==> src/rtl/cam_if_pkg.sv <==
`default_nettype none
// ============================================================================
// cam_if_pkg : shared state/pattern types and RGB565 bar colours for the
//              OV7670 stream emulator.
// Revision   : 1.0
// ============================================================================
package cam_if_pkg;

  typedef enum logic [2:0] {
    IDLE    = 3'd0,
    VSYNC   = 3'd1,
    V_BACK  = 3'd2,
    ACTIVE  = 3'd3,
    V_FRONT = 3'd4
  } emu_state_t;

  typedef enum logic [1:0] {
    PAT_BARS  = 2'd0,
    PAT_SOLID = 2'd1,
    PAT_GRAD  = 2'd2,
    PAT_BOX   = 2'd3
  } pattern_t;

  localparam logic [15:0] RGB_WHITE   = 16'hFFFF;
  localparam logic [15:0] RGB_YELLOW  = 16'hFFE0;
  localparam logic [15:0] RGB_CYAN    = 16'h07FF;
  localparam logic [15:0] RGB_GREEN   = 16'h07E0;
  localparam logic [15:0] RGB_MAGENTA = 16'hF81F;
  localparam logic [15:0] RGB_RED     = 16'hF800;
  localparam logic [15:0] RGB_BLUE    = 16'h001F;
  localparam logic [15:0] RGB_BLACK   = 16'h0000;

endpackage
`default_nettype wire

==> src/rtl/cam_pattern_gen.sv <==
`default_nettype none
// ============================================================================
// cam_pattern_gen : combinational test-pattern source, (x, y) -> RGB565.
// Revision        : 1.0
// ============================================================================
module cam_pattern_gen
  import cam_if_pkg::*;
#(
  parameter int H_ACTIVE = 160,
  parameter int V_ACTIVE = 120,
  parameter int X_W      = 8,
  parameter int Y_W      = 7
) (
  input  logic [X_W-1:0] x,
  input  logic [Y_W-1:0] y,
  input  pattern_t       pattern,
  input  logic [15:0]    solid,
  output logic [15:0]    rgb
);

  logic [2:0] bar;
  logic       in_box;

  always_comb begin
    bar    = 3'(int'(x) / (H_ACTIVE / 8));
    in_box = (int'(x) >= H_ACTIVE / 4) && (int'(x) < 3 * H_ACTIVE / 4) &&
             (int'(y) >= V_ACTIVE / 4) && (int'(y) < 3 * V_ACTIVE / 4);
    rgb    = 16'h0000;
    case (pattern)
      PAT_BARS: begin
        case (bar)
          3'd0:    rgb = RGB_WHITE;
          3'd1:    rgb = RGB_YELLOW;
          3'd2:    rgb = RGB_CYAN;
          3'd3:    rgb = RGB_GREEN;
          3'd4:    rgb = RGB_MAGENTA;
          3'd5:    rgb = RGB_RED;
          3'd6:    rgb = RGB_BLUE;
          default: rgb = RGB_BLACK;
        endcase
      end
      PAT_SOLID: rgb = solid;
      // Size casts zero-extend narrow coordinates and truncate wide ones.
      PAT_GRAD:  rgb = {5'(x), 6'(y), 5'(x) ^ 5'(y)};
      PAT_BOX:   rgb = in_box ? solid : 16'h0000;
      default:   rgb = 16'h0000;
    endcase
  end

endmodule
`default_nettype wire

==> src/rtl/ov7670_stream_emulator.sv <==
`default_nettype none
// ============================================================================
// ov7670_stream_emulator : OV7670-style pclk/vsync/href/data transmitter
//                          producing RGB565 test frames, high byte first.
// Revision               : 1.0
// ============================================================================
module ov7670_stream_emulator
  import cam_if_pkg::*;
#(
  parameter int H_ACTIVE    = 160,
  parameter int V_ACTIVE    = 120,
  parameter int H_BLANK     = 144,
  parameter int VSYNC_LINES = 3,
  parameter int V_BACK      = 17,
  parameter int V_FRONT     = 10
) (
  input  logic        clk,
  input  logic        reset,
  input  logic        enable,
  input  logic [1:0]  pattern_sel,
  input  logic [15:0] solid_rgb565,
  output logic        cam_pclk,
  output logic        cam_vsync,
  output logic        cam_href,
  output logic [7:0]  cam_data,
  output logic        frame_done,
  output logic [7:0]  frame_cnt
);

  localparam int L        = 2 * H_ACTIVE + H_BLANK;
  localparam int SLOT_W   = $clog2(L);
  localparam int LINE_MAX = (V_ACTIVE > VSYNC_LINES && V_ACTIVE > V_BACK && V_ACTIVE > V_FRONT)
                            ? V_ACTIVE
                            : ((VSYNC_LINES > V_BACK && VSYNC_LINES > V_FRONT) ? VSYNC_LINES
                               : ((V_BACK > V_FRONT) ? V_BACK : V_FRONT));
  localparam int LINE_W   = (LINE_MAX > 1) ? $clog2(LINE_MAX) : 1;
  localparam int X_W      = $clog2(H_ACTIVE);
  localparam int Y_W      = (V_ACTIVE > 1) ? $clog2(V_ACTIVE) : 1;

  localparam logic [2:0] ST_IDLE    = cam_if_pkg::IDLE;
  localparam logic [2:0] ST_VSYNC   = cam_if_pkg::VSYNC;
  localparam logic [2:0] ST_V_BACK  = cam_if_pkg::V_BACK;
  localparam logic [2:0] ST_ACTIVE  = cam_if_pkg::ACTIVE;
  localparam logic [2:0] ST_V_FRONT = cam_if_pkg::V_FRONT;

  logic              pclk_q, pclk_d;
  logic [2:0]        state_q, state_d;
  logic [SLOT_W-1:0] slot_q, slot_d;
  logic [LINE_W-1:0] line_q, line_d, last_line;
  pattern_t          pat_q, pat_d;
  logic [15:0]       solid_q, solid_d;
  logic              vsync_q, vsync_d;
  logic              href_q, href_d;
  logic [7:0]        data_q, data_d;
  logic              frame_done_q, frame_done_d;
  logic [7:0]        frame_cnt_q, frame_cnt_d;
  logic              last_slot, at_last_line, frame_end, start;
  logic [X_W-1:0]    x_d;
  logic [Y_W-1:0]    y_d;
  logic [15:0]       pix;

  // Slot position advances on the clk edge where pclk falls (pclk_q == 1).
  always_comb begin
    case (state_q)
      ST_VSYNC:   last_line = LINE_W'(VSYNC_LINES - 1);
      ST_V_BACK:  last_line = LINE_W'(V_BACK - 1);
      ST_ACTIVE:  last_line = LINE_W'(V_ACTIVE - 1);
      ST_V_FRONT: last_line = LINE_W'(V_FRONT - 1);
      default:    last_line = '0;
    endcase
    last_slot    = (slot_q == SLOT_W'(L - 1));
    at_last_line = (line_q == last_line);
    frame_end    = (state_q == ST_V_FRONT) && at_last_line && last_slot;
    start        = 1'b0;
    state_d      = state_q;
    slot_d       = slot_q;
    line_d       = line_q;
    if (pclk_q) begin
      if (state_q == ST_IDLE) begin
        start = enable;
      end else if (last_slot) begin
        slot_d = '0;
        if (at_last_line) begin
          line_d = '0;
          case (state_q)
            ST_VSYNC:   state_d = ST_V_BACK;
            ST_V_BACK:  state_d = ST_ACTIVE;
            ST_ACTIVE:  state_d = ST_V_FRONT;
            ST_V_FRONT: begin
              state_d = ST_IDLE;
              start   = enable;
            end
            default:    state_d = ST_IDLE;
          endcase
        end else begin
          line_d = line_q + LINE_W'(1);
        end
      end else begin
        slot_d = slot_q + SLOT_W'(1);
      end
      if (start) begin
        state_d = ST_VSYNC;
        slot_d  = '0;
        line_d  = '0;
      end
    end
    pat_d   = start ? pattern_t'(pattern_sel) : pat_q;
    solid_d = start ? solid_rgb565 : solid_q;
  end

  assign pclk_d = ~pclk_q;
  assign x_d    = X_W'(slot_d >> 1);
  assign y_d    = Y_W'(line_d);

  // The pixel for the upcoming slot is looked up now and registered with it.
  cam_pattern_gen #(
    .H_ACTIVE (H_ACTIVE),
    .V_ACTIVE (V_ACTIVE),
    .X_W      (X_W),
    .Y_W      (Y_W)
  ) u_pattern_gen (
    .x       (x_d),
    .y       (y_d),
    .pattern (pat_q),
    .solid   (solid_q),
    .rgb     (pix)
  );

  always_comb begin
    // frame_done occupies the second clk of the frame's final slot.
    frame_done_d = !pclk_q && frame_end;
    frame_cnt_d  = frame_cnt_q + (frame_done_d ? 8'd1 : 8'd0);
    vsync_d      = vsync_q;
    href_d       = href_q;
    data_d       = data_q;
    if (pclk_q) begin
      vsync_d = (state_d == ST_VSYNC);
      href_d  = (state_d == ST_ACTIVE) && (slot_d < SLOT_W'(2 * H_ACTIVE));
      data_d  = href_d ? (slot_d[0] ? pix[7:0] : pix[15:8]) : 8'h00;
    end
  end

  always_ff @(posedge clk or negedge reset) begin
    if (!reset) begin
      pclk_q       <= 1'b0;
      state_q      <= ST_IDLE;
      slot_q       <= '0;
      line_q       <= '0;
      pat_q        <= PAT_BARS;
      solid_q      <= 16'h0000;
      vsync_q      <= 1'b0;
      href_q       <= 1'b0;
      data_q       <= 8'h00;
      frame_done_q <= 1'b0;
      frame_cnt_q  <= 8'h00;
    end else begin
      pclk_q       <= pclk_d;
      state_q      <= state_d;
      slot_q       <= slot_d;
      line_q       <= line_d;
      pat_q        <= pat_d;
      solid_q      <= solid_d;
      vsync_q      <= vsync_d;
      href_q       <= href_d;
      data_q       <= data_d;
      frame_done_q <= frame_done_d;
      frame_cnt_q  <= frame_cnt_d;
    end
  end

  assign cam_pclk   = pclk_q;
  assign cam_vsync  = vsync_q;
  assign cam_href   = href_q;
  assign cam_data   = data_q;
  assign frame_done = frame_done_q;
  assign frame_cnt  = frame_cnt_q;

endmodule
`default_nettype wire

==> config.mk <==
export PLATFORM = ihp-sg13g2
export DESIGN_NAME = ov7670_stream_emulator
export DESIGN_NICKNAME = d
export VERILOG_FILES = /design/src/rtl/cam_if_pkg.sv /design/src/rtl/cam_pattern_gen.sv /design/src/rtl/ov7670_stream_emulator.sv
export SDC_FILE = /design/constraint.sdc
export NUM_CORES = 1
export LEC_CHECK = 0
export BUFFER_PORTS_ARGS = -buffer_cell sg13g2_buf_4
export CORE_MARGIN = 22
export CORE_UTILIZATION = 60
export CTS_BUF_LIST = sg13g2_buf_8 sg13g2_buf_16
export DETAILED_ROUTE_END_ITERATION = 6
export PLACE_DENSITY = 0.93
export SETUP_SLACK_MARGIN = 0.5
export SYNTH_ARGS = -nofsm -noshare
export SYNTH_HDL_FRONTEND = slang
export SYNTH_SLANG_ARGS = --single-unit
==> constraint.sdc <==
create_clock -name clk -period 2.2 [get_ports clk]
set_input_delay 0.22 -clock clk [delete_from_list [all_inputs] [get_ports clk]]
set_output_delay 0.22 -clock clk [all_outputs]
set_load 0.01 [all_outputs]
; Word level (Yosys, flattened, before mapping)
; Cells that the tools add are included.
[classes]
order_cmp = 5
addsub = 3
eq_ne = 17
bitwise = 2
n_div = 1
mux = 28
reduce_logical = 11
[op_table]
columns = operator, count
row1 = case mux 16 bit (7 select lines), 1
row2 = case mux 16 bit (4 select lines), 1
row3 = two-way mux 9 bit, 4
row4 = two-way mux 7 bit, 5
row5 = "divider 9 x 6 -> 32 bit, second input constant", 1
row6 = case mux 7 bit (4 select lines), 1
row7 = two-way mux 16 bit, 1
row8 = two-way mux 8 bit, 2
row9 = "== test 3 x 2 -> 1 bit, second input constant", 5
row10 = two-way mux 3 bit, 5
row11 = "== test 3 bit, second input constant", 4
row12 = "adder 9 x 1 -> 9 bit, second input constant", 1
row13 = "== test 3 x 1 -> 1 bit, second input constant", 3
row14 = "== test 9 bit, second input constant", 1
row15 = "less-than comparator 9 bit, second input constant", 1
row16 = case mux 3 bit (3 select lines), 1
row17 = adder 8 x 1 -> 8 bit, 1
row18 = ">= comparator 8 x 6 -> 1 bit, second input constant", 1
row19 = "less-than comparator 8 x 7 -> 1 bit, second input constant", 1
row20 = "adder 7 x 1 -> 7 bit, second input constant", 1
row21 = == test 7 bit, 1
row22 = ">= comparator 7 x 5 -> 1 bit, second input constant", 1
row23 = logical AND 1 bit, 7
row24 = "less-than comparator 7 bit, second input constant", 1
row25 = other kinds (8), 16
[word_totals]
elab_cells = 78
ff_bits = 57
inputBits = 21

; Depth between registers and ports, before layout
; Gate-level depths: netlist of the first run.
[logic_depth]
word_depth = 17
mapped_depth = 16
depth_no_buf = 12

; Hierarchy
; A second synthesis of the first run with hierarchy kept.
[unflattened]
cells_unflattened = 414
area_unflattened_um2 = 6553.5
[by_module_without_submodules]
columns = module, cells_each, n_inst, area_each_um2, seq_area_each_um2
row1 = ov7670_stream_emulator, 294, 1, 5381.4, 2792.4
row2 = cam_pattern_gen, 120, 1, 1172.1, 0.0

; Worst setup path before layout of the first run
; OpenSTA, ideal clock, no wires.
[synth_timing]
kind = flip-flop to flip-flop
start = reg slot_q[6]
end = reg data_q[3], in the netlist cam_data[3]
arrival_time_ns = 1.762
t_required_ns = 2.072
path_stages_with_launch = 17
setup_slack_ns = 0.310
synth_period_minus_slack_ns = 1.890
path_cell_list = dfrbpq_1 > buf_16 > and3_1 > buf_8 > nand4_1 > buf_4 > nor2_2 > nand4_1 > a21o_1 > a221oi_1 > o21ai_1 > a221oi_1 > or2_1 > buf_8 > buf_16 > nand3_1 > a22oi_1
[synth_between]
elab_chain_len = 14
[synth_rtl]
columns = item, line_no
row1 = from (decl), ov7670_stream_emulator.sv:48  ; logic [SLOT_W-1:0] slot_q, slot_d;
row2 = from (signal assigned), ov7670_stream_emulator.sv:159  ; slot_q <= slot_d;
row3 = "parallel branches: the longest is 13 deep, another holds divider 9 x 6 -> 32 bit", --
row4 = two-way mux 8 bit (*), ov7670_stream_emulator.sv:139  ; data_d = href_d ? (slot_d[0] ? pix[7:0] : pix[15:8]) : 8'h00;
row5 = to (signal assigned), ov7670_stream_emulator.sv:165  ; data_q <= data_d;
row6 = to (decl), ov7670_stream_emulator.sv:54  ; logic [7:0] data_q, data_d;
; Mark *: on every way between the ends. The select of a mux whose other input is x is not followed.
; A chain may end at the register's enable or synchronous reset.

; Worst setup path in the final report of the first run
[layout_timing]
start = reg slot_q[1]
end = reg data_q[7], in the netlist cam_data[7]
; Same word-level chain as after synthesis.

==> metrics.txt, run 1 <==
Post-Synthesis Cell Area=around 7100 um2; Crit Reg-Reg Startpoint=slot_q[1]; first-pass GRT wire length=about 29 mm; RSZ-0062 raised after global routing=true; Critical path buffers and inverters=4; CP Max Fanout=8; root buffer cell=buf_8; Crit path max-delay family=simple AND/OR/NAND/NOR gates; Synth Net Count=450; clock latency at the later pin of the worst-skew pair=approximately 290 ps; top cell type's share of synthesized area=0.395; Mapped Cells=between 400 and 500; Synth area leaders=dfrbpq_1, buf_8, mux2_1; post-synthesis sequential area ratio=0.395; # Taps=0; Post-DRT Antenna Nets=0; die height=approximately 150 um; Avg Cell Area, Syn=between 15 and 20 um2; worst path cell trace=and4_2 -> buf_1 -> buf_8 -> nand2_2 -> nor4_2 -> mux2_2 -> nand4_1 -> a221oi_1 -> o21ai_1 -> a221oi_1 -> or2_2 -> buf_8 -> buf_1 -> a221oi_1 -> o21ai_1; failing checks=fanout limit, setup timing; HP Start=solid_rgb565[14]; I/O Buffers=40; final hold vios=0; fill cell count=360; half-perimeter wire length after placement=approximately 11 mm; area of the multi-input gates=approximately 3500 um2; gr ovfl total=0; setup ws final=-196 ps; CTS Hold Bufs=0; Tot Pwr=2.95 mW; FF+latch count, synth=between 50 and 60; setup slack, reg-to-reg=-200 ps; Worst Path Class, Setup=reg -> reg; final setup fails=8; GRT Overall Usage=0.110; TritonCTS buffer count=17; Vias/cell=approximately 7.6; commonest cells after routing, fill and taps aside=buf_1, buf_4, dfrbpq_1; WL final=slightly above 20 mm; initial antenna violation count=0; DRT iter0 DRCs=approximately 660; outcome=complete, but fails checks; FF-to-FF End=cam_data[7]; min Tclk post-route=2400 ps; worst hold path depth=2; Longest Clk Path Bufs=2; commonest non-fill, non-tap cell in the layout=buf_1; vias in the first global route=4046; Hold/Removal Path Class=in -> reg; max-fanout violation count=1; static leakage=approximately 250 nW; FMAX=about 420 MHz; CTS tree=done; routed len/inst=34.5 um; Area Growth Syn to Fin=28.2%; via count=between 4000 and 5000; Worst-path clk slew=roughly 30 ps; CTS Sinks=57; CP endpoint kind=flip-flop; Worst Hold Path EP=solid_q[14]; CP max stage cell=and4_2; FP Rows=28; post-synthesis cell type count=40; I/O pin count=41; skew final=3.87 ps; Die Wd=between 150 and 200 um; H-tree levels=4; period utilization=1.09; Critical Path RT=~2300 ps; Initial Util=0.618; share of cells above drive strength 1=0.257; Yosys Warn Count=1; fin. max-slew vios=0; die area=23300 um2; Nets=600; Max-Cap Viols=0; CP startpoint kind=flip-flop; DRC viols=0; Hold WS=approximately 120 ps; R2R depth=15; FF+latch area=approximately 2800 um2; worst rel slew slack=0.863; largest net degree at the start of global routing=17; Slew @ Worst Pin=343 ps; Peak VDD IR=between 4 and 5 mV; Core ar.=11400 um2; max incr delay on CP=about 220 ps; dpl ws=5.39 ps; pwr dens=roughly 330 nW/um2; DRT Pass-1 Iters=5; GP Congestion=0.511; Worst EP arrival=roughly 2500 ps; Ant. Diodes=0; most frequent CP cell=a221oi_1; top cell type by total area after synthesis=dfrbpq_1
-- report_power, final --
group	internal, mW	switching [mW]
Clock	1.11	0.440
Sequential	1.37	0
Combinational	0.0188	0.0196
Total	2.49	0.459
-- worst max path at each step --
stage | slack (ps) | start | endpoint | depth (start not counted)
global route | -250 | slot_q[2] | cam_data[7] | 15
global placement | 100 | state_q[1] | cam_data[4] | 15
finish | -200 | slot_q[1] | cam_data[7] | 15
CTS | 170 | slot_q[3] | cam_data[4] | 14
floorplan | 360 | slot_q[6] | cam_data[1] | 16
detailed placement | 5 | state_q[1] | cam_data[4] | 14
-- routing by layer --
layer / part of all wire / GRT usage / vias up / wire [um]
Metal1: - / - / 1900 / -
Metal2: 0.44 / 0.296 / 2035 / 9050
Metal3: 0.35 / 0.136 / 531 / 7240
Metal4: 0.20 / 0.0312 / 22 / 4050
Metal5: 0.0037 / 0 / - / 76
-- stage by stage --
step	util	instances	instance area, um2	setup TNS (ps)
floorplan	-	429	7080	0
global placement	0.639	480	7300	0
detailed placement	0.639	480	7300	0
CTS	0.770	573	8810	0
global route	0.793	591	9060	-1600
finish	0.793	591	9060	-1160
-- flip-flops by register name, summed over array words and instances, names as in the netlist --
signal and flops:
cam_data 8, cam_href 1, cam_pclk 1, cam_vsync 1
frame_cnt 8, frame_done 1, line_q 7, pat_q 2
slot_q 9, solid_q 16, state_q 3
-- cell usage after synthesis --
cell type,instances
nand3_1,23
nor4_2,2
buf_8,19
dfrbpq_1,57
a221oi_1,16
buf_1,6
buf_4,9
or3_1,1
nand2b_1,6
nand3b_1,3
nor3_1,8
mux2_1,21
inv_4,1
xnor2_1,11
nand4_1,21
nor2b_1,7
or4_1,4
a21o_1,12
nor4_1,5
mux2_2,1
a21oi_2,2
nor2_1,23
nor2_2,4
a21oi_1,16
buf_2,2
nor3_2,2
inv_2,2
and2_1,13
xor2_1,11
nand2_1,38
or3_2,2
buf_16,2
or4_2,1
and4_1,5
inv_1,19
a22oi_1,18
and3_1,5
o21ai_1,25
or2_1,2
nand2_2,4
-- area by class of cell --
type	instances	share of cell area
repair buffers	169	0.196
flip-flops and latches	57	0.311
clock buffers	17	0.0827
inverters	22	0.0150
clock inverters	14	0.00841
multi-input cells	312	0.388
-- cell families (layout without fill, tap and decap cells) --
family | count (synthesis) | after routing | synth area share
xor+xnor | 22 | 22 | 0.0452
flops | 57 | 57 | 0.395
compound gates | 89 | 89 | 0.139
buf+inv | 60 | 222 | 0.122
simple gates | 179 | 179 | 0.243
mux | 22 | 22 | 0.0567
-- timing repair --
item,CTS,global route
setup buffers,62,18
setup endpoints to repair,33,40
gates resized for setup,46,26
pin swaps,46,35
No activity file was read; power rests on OpenSTA's default activity.
==> run 2, diff against run 1 <==
CORE_UTILIZATION = 40   (was 60)
PLACE_DENSITY = 0.69   (was 0.93)
==> metrics.txt, run 2 (synthesis results as in run 1) <==
Hold WS=112 ps (-6.13 ps); largest registers=solid_q x16, slot_q x9; TritonCTS buffer count=17 (unchanged); fill cell count=956 (+170%); Worst Path Class, Setup=reg -> reg; largest net degree at the start of global routing=17 (unchanged); min Tclk post-route=2040 ps (-358 ps); Core Util, Final=0.516 (-0.277); Die Wd=177 um (+16%); Longest Clk Path Bufs=2 (unchanged); Vias/cell=6.62 (-13%); FP Rows=34 (+21%); Core ar.=17000 um2 (+49%); post-route cell area=8780 um2 (-3.1%); routed len/inst=26.8 um (-23%); vias in the first global route=3651 (-9.8%); Peak VDD IR=4.37 mV (-4.1%); Ant. Diodes=0 (unchanged); final hold vios=0 (unchanged); CP endpoint kind=flip-flop; initial antenna violation count=0 (unchanged); worst rel slew slack=0.878 (+0.0145); die height=177 um (+16%); gr ovfl total=0 (unchanged); RSZ-0062 raised after global routing=true; GP Congestion=0.512 (about the same); Largest register FFs=16 (unchanged); setup ws final=163 ps (+358 ps); I/O Buffers=40 (unchanged); Slew @ Worst Pin=306 ps (-36.3 ps); Post-DRT Antenna Nets=0 (unchanged); clock latency at the later pin of the worst-skew pair=300 ps (about the same); Initial Util=0.415 (-0.203); commonest non-fill, non-tap cell in the layout=buf_1; period utilization=0.926 (-0.163); failing checks=fanout limit; GRT Overall Usage=0.0670 (-0.0428); die area=31300 um2 (+35%); Max-Cap Viols=0 (unchanged); DRT Pass-1 Iters=4 (-1); first-pass GRT wire length=23.7 mm (-18%); setup_tns=0 ps (+1160 ps); Top reg by flops=solid_q; final setup fails=0 (-8); skew final=13.9 ps (+10.0 ps); Nets=578 (-3.7%); I/O pin count=41 (unchanged); via count=3772 (-16%); DRT iter0 DRCs=254 (-61%); CTS Sinks=57 (unchanged); CP Max Fanout=6 (-2); fin. max-slew vios=0 (unchanged); CP startpoint kind=flip-flop; # Taps=0 (unchanged); CTS Hold Bufs=0 (unchanged); static leakage=583 nW (+130%); Worst-path clk slew=30 ps (about the same); Hold/Removal Path Class=in -> async; H-tree levels=4 (unchanged); DRC viols=0 (unchanged); Placed Area=7310 um2 (+0.12%); dpl ws=54.8 ps (+49.4 ps); Area Growth Syn to Fin=24.3%; CTS tree=done; pwr dens=336 nW/um2 (+3.1%); root buffer cell=buf_8; max-fanout violation count=1 (unchanged); share of cells above drive strength 1=0.242 (-0.0151); half-perimeter wire length after placement=11.3 mm (+4.8%); Critical Path RT=2360 ps (+20 ps); commonest cells after routing, fill and taps aside=buf_1, dfrbpq_1, buf_4; outcome=complete, but fails checks; Worst EP arrival=2200 ps (-340 ps); FMAX=491 MHz (+18%); WL final=15.3 mm (-25%)
## run 2: changes by cell type in the layout (fill, tap and decap cells not counted), moves of 3 or more
cell / previous run / this run
nand2_2: 10 / 6
nand2_1: 32 / 36
buf_4: 46 / 43
buf_8: 12 / 8
buf_1: 93 / 79
## run 2: through the flow
step / total power [mW] / cells
after floorplan: 1.38 / 429
after global placement: 1.42 / 483
after detailed placement: 1.42 / 483
after CTS: 2.97 / 553
after global routing: 3.02 / 570
final: 2.95 / 570
## run 2: worst paths after layout
kind | startpoint | to | slack [ps] | depth (start not counted)
setup / recovery | slot_q[1] | cam_data[4] | 160 | 14
hold / removal | reset | cam_href | 110 | 1
hold reg to reg | frame_cnt[7] | frame_cnt[7] | 290 | 1
max in group asynchronous | reset | cam_pclk | 1490 | 3
min in group clk | solid_rgb565[8] | solid_q[8] | 110 | 2
setup reg to reg | slot_q[1] | cam_data[4] | 160 | 14
## run 2: cell type report
type / instances / area (um2) / share of cell area
clock buffer: 17 / 749 / 0.0853
clock inverter: 15 / 81.6 / 0.00930
inverter: 22 / 138 / 0.0157
multi-input combinational: 312 / 3470 / 0.395
sequential: 57 / 2820 / 0.321
timing repair buffer: 147 / 1530 / 0.174
## run 2: timing repair
item	in CTS	in global routing
endpoints found under the hold margin	0	0
setup buffers	38	17
setup endpoints to repair	32	35
pin swaps	38	21
resized for setup	33	20
## run 2: where the power goes
| group | switching, mW | internal [mW] |
|---|---|---|
| combinational | 0.0183 | 0.0189 |
| sequential | 0 | 1.37 |
| clock | 0.435 | 1.11 |
| total | 0.453 | 2.50 |
## run 2: worst max-delay path: stages (launching register included)
cell      delay, ps
dfrbpq_2        190
and4_2          220
nand4_1          90
buf_2           130
nor2_2           90
nand4_1         100
a21o_1          170
buf_2            90
and3_1           80
o21ai_1         110
a221oi_1        100
or2_2           190
buf_8            90
a221oi_1        150
o21ai_1         110
## run 2: metal layers
layer | vias up | track usage | routed length [um]
Metal1 | 1854 | - | -
Metal2 | 1738 | 0.168 | 7590
Metal3 | 180 | 0.105 | 6720
Metal4 | 0 | 0.00276 | 942
Metal5 | - | 0 | 0
==> run 3, diff against run 2 <==
==> constraint.sdc (replaced) <==
create_clock -name clk -period 2.2 [get_ports clk]
set_input_delay 0.11 -clock clk [delete_from_list [all_inputs] [get_ports clk]]
set_output_delay 0.11 -clock clk [all_outputs]
set_load 0.01 [all_outputs]
==> metrics.txt, run 3 (synthesis results as in run 1) <==
Die Wd=177 um (unchanged); CTS tree=done; share of cells above drive strength 1=0.252 (+0.0100); H-tree levels=4 (unchanged); GP Congestion=0.512 (about the same); TritonCTS buffer count=17 (unchanged); Vias/cell=6.60 (-0.31%); vias in the first global route=3701 (+1.4%); DRT iter0 DRCs=232 (-8.7%); initial antenna violation count=0 (unchanged); die area=31300 um2 (unchanged); final setup fails=0 (unchanged); CP Max Fanout=6 (unchanged); CTS Sinks=57 (unchanged); Final Non-Filler Cells=591 (+3.7%); final hold vios=0 (unchanged); # Taps=0 (unchanged); Critical Path RT=2370 ps (about the same); min Tclk post-route=2120 ps (+81.2 ps); Initial Util=0.415 (unchanged); fin. max-slew vios=0 (unchanged); Worst EP arrival=2290 ps (+90 ps); Slew @ Worst Pin=294 ps (-12.4 ps); Metal4 routed WL=908 um (-3.6%); Hold/Removal Path Class=in -> reg; CP endpoint kind=flip-flop; gr ovfl total=0 (unchanged); outcome=complete, but fails checks; DRT Pass-1 Iters=5 (+1); static leakage=570 nW (-2.4%); half-perimeter wire length after placement=11.4 mm (+0.75%); Longest Clk Path Bufs=2 (unchanged); clock latency at the later pin of the worst-skew pair=290 ps (about the same); Peak VDD IR=4.17 mV (-4.6%); Hold WS=15.8 ps (-96.3 ps); largest registers=solid_q x16, slot_q x9; WL Metal3=6.83 mm (+1.7%); I/O pin count=41 (unchanged); period utilization=0.963 (+0.0369); root buffer cell=buf_8; GRT Overall Usage=0.0700 (+0.00294); first-pass GRT wire length=24.8 mm (+5.0%); commonest cells after routing, fill and taps aside=buf_1, dfrbpq_1, buf_4; WL Metal2=8.48 mm (+12%); Worst-path clk slew=30 ps (about the same); worst rel slew slack=0.883 (+0.00496); DRC viols=0 (unchanged); area of the multi-input gates=3500 um2 (+0.89%); Largest register FFs=16 (unchanged); RSZ-0062 raised after global routing=true; die height=177 um (unchanged); largest net degree at the start of global routing=17 (unchanged); WL final=16.2 mm (+6.5%); Post-DRT Antenna Nets=0 (unchanged); fill cell count=926 (-3.1%); FF+latch area=2820 um2 (+0.13%); CP startpoint kind=flip-flop; routed len/inst=27.5 um (+2.7%); failing checks=fanout limit; Top reg by flops=solid_q; Worst Path Class, Setup=reg -> reg; Post-Place Cells=484 (+0.21%); skew final=11.6 ps (-2.27 ps); Core ar.=17000 um2 (unchanged); Ant. Diodes=0 (unchanged); I/O Buffers=40 (unchanged); Max-Cap Viols=0 (unchanged); FP Rows=34 (unchanged); Area Growth Syn to Fin=28.8%; setup_tns=0 ps (unchanged); pwr dens=326 nW/um2 (-3.0%); commonest non-fill, non-tap cell in the layout=buf_1; Nets=599 (+3.6%); FMAX=472 MHz (-3.8%); max-fanout violation count=1 (unchanged); via count=3899 (+3.4%)
run 3: cell types whose count changed in the layout (fill, tap and decap cells not counted), sizes merged:
cell         previous run  this run
buf                   164       168
dlygate4sd3             0        17
run 3: what timing repair did:
action                                  in CTS  in global routing
setup buffers                               38                 20
endpoints found under the hold margin       14                  5
gates resized for setup                     46                 20
hold buffers                                12                  5
endpoints found under the setup margin      33                 34
pin swaps                                   47                 28
run 3: worst paths after layout:
check | startpoint | endpoint | slack, ps | depth (start not counted)
min in group asynchronous | reset | solid_q[11] | 390 | 2
setup reg to reg | state_q[0] | cam_data[4] | 80 | 15
max in group asynchronous | reset | slot_q[7] | 1210 | 4
setup / recovery | state_q[0] | cam_data[4] | 80 | 15
hold / removal | solid_rgb565[2] | solid_q[2] | 20 | 2
hold reg to reg | frame_cnt[7] | frame_cnt[7] | 280 | 1
run 3: critical path, cell delays in order, from the launching register on:
cell      delay (ps)
dfrbpq_2         230
buf_8            110
inv_8             30
nand2_2           30
a221oi_1         220
or4_2            210
nand4_1          160
buf_1            100
and2_1            70
o21ai_1          120
a221oi_1         100
or2_2            190
buf_2            100
buf_8             70
a221oi_1         160
o21ai_1          100
run 3: area by class of cell:
class / count / area share
sequential: 57 / 0.310
clock inverter: 15 / 0.00897
clock buffer: 17 / 0.0823
timing repair buffer: 168 / 0.198
multi-input combinational: 312 / 0.385
inverter: 22 / 0.0161
run 3: stage by stage:
step | instance area, um2 | total power, mW | setup WS [ps] | utilization
finish | 9110 | 2.97 | 81.3 | 0.535
global route | 9110 | 3.04 | 42.8 | 0.535
CTS | 8800 | 2.97 | 258 | 0.517
detailed placement | 7320 | 1.42 | 32.5 | 0.430
global placement | 7320 | 1.42 | 110 | 0.430
floorplan | 7080 | 1.38 | 358 | -
run 3: power by group:
group	total [mW]	switching [mW]	internal, mW
combinational	0.0574	0.0222	0.0351
sequential	1.37	0	1.37
clock	1.54	0.431	1.11
run 3: per-layer routing:
metal   vias up  GRT usage  share of wire
Metal1     1893          -              -
Metal2     1808      0.186           0.52
Metal3      193      0.104           0.42
Metal4        5          0          0.056
Metal5        -          0         0.0020
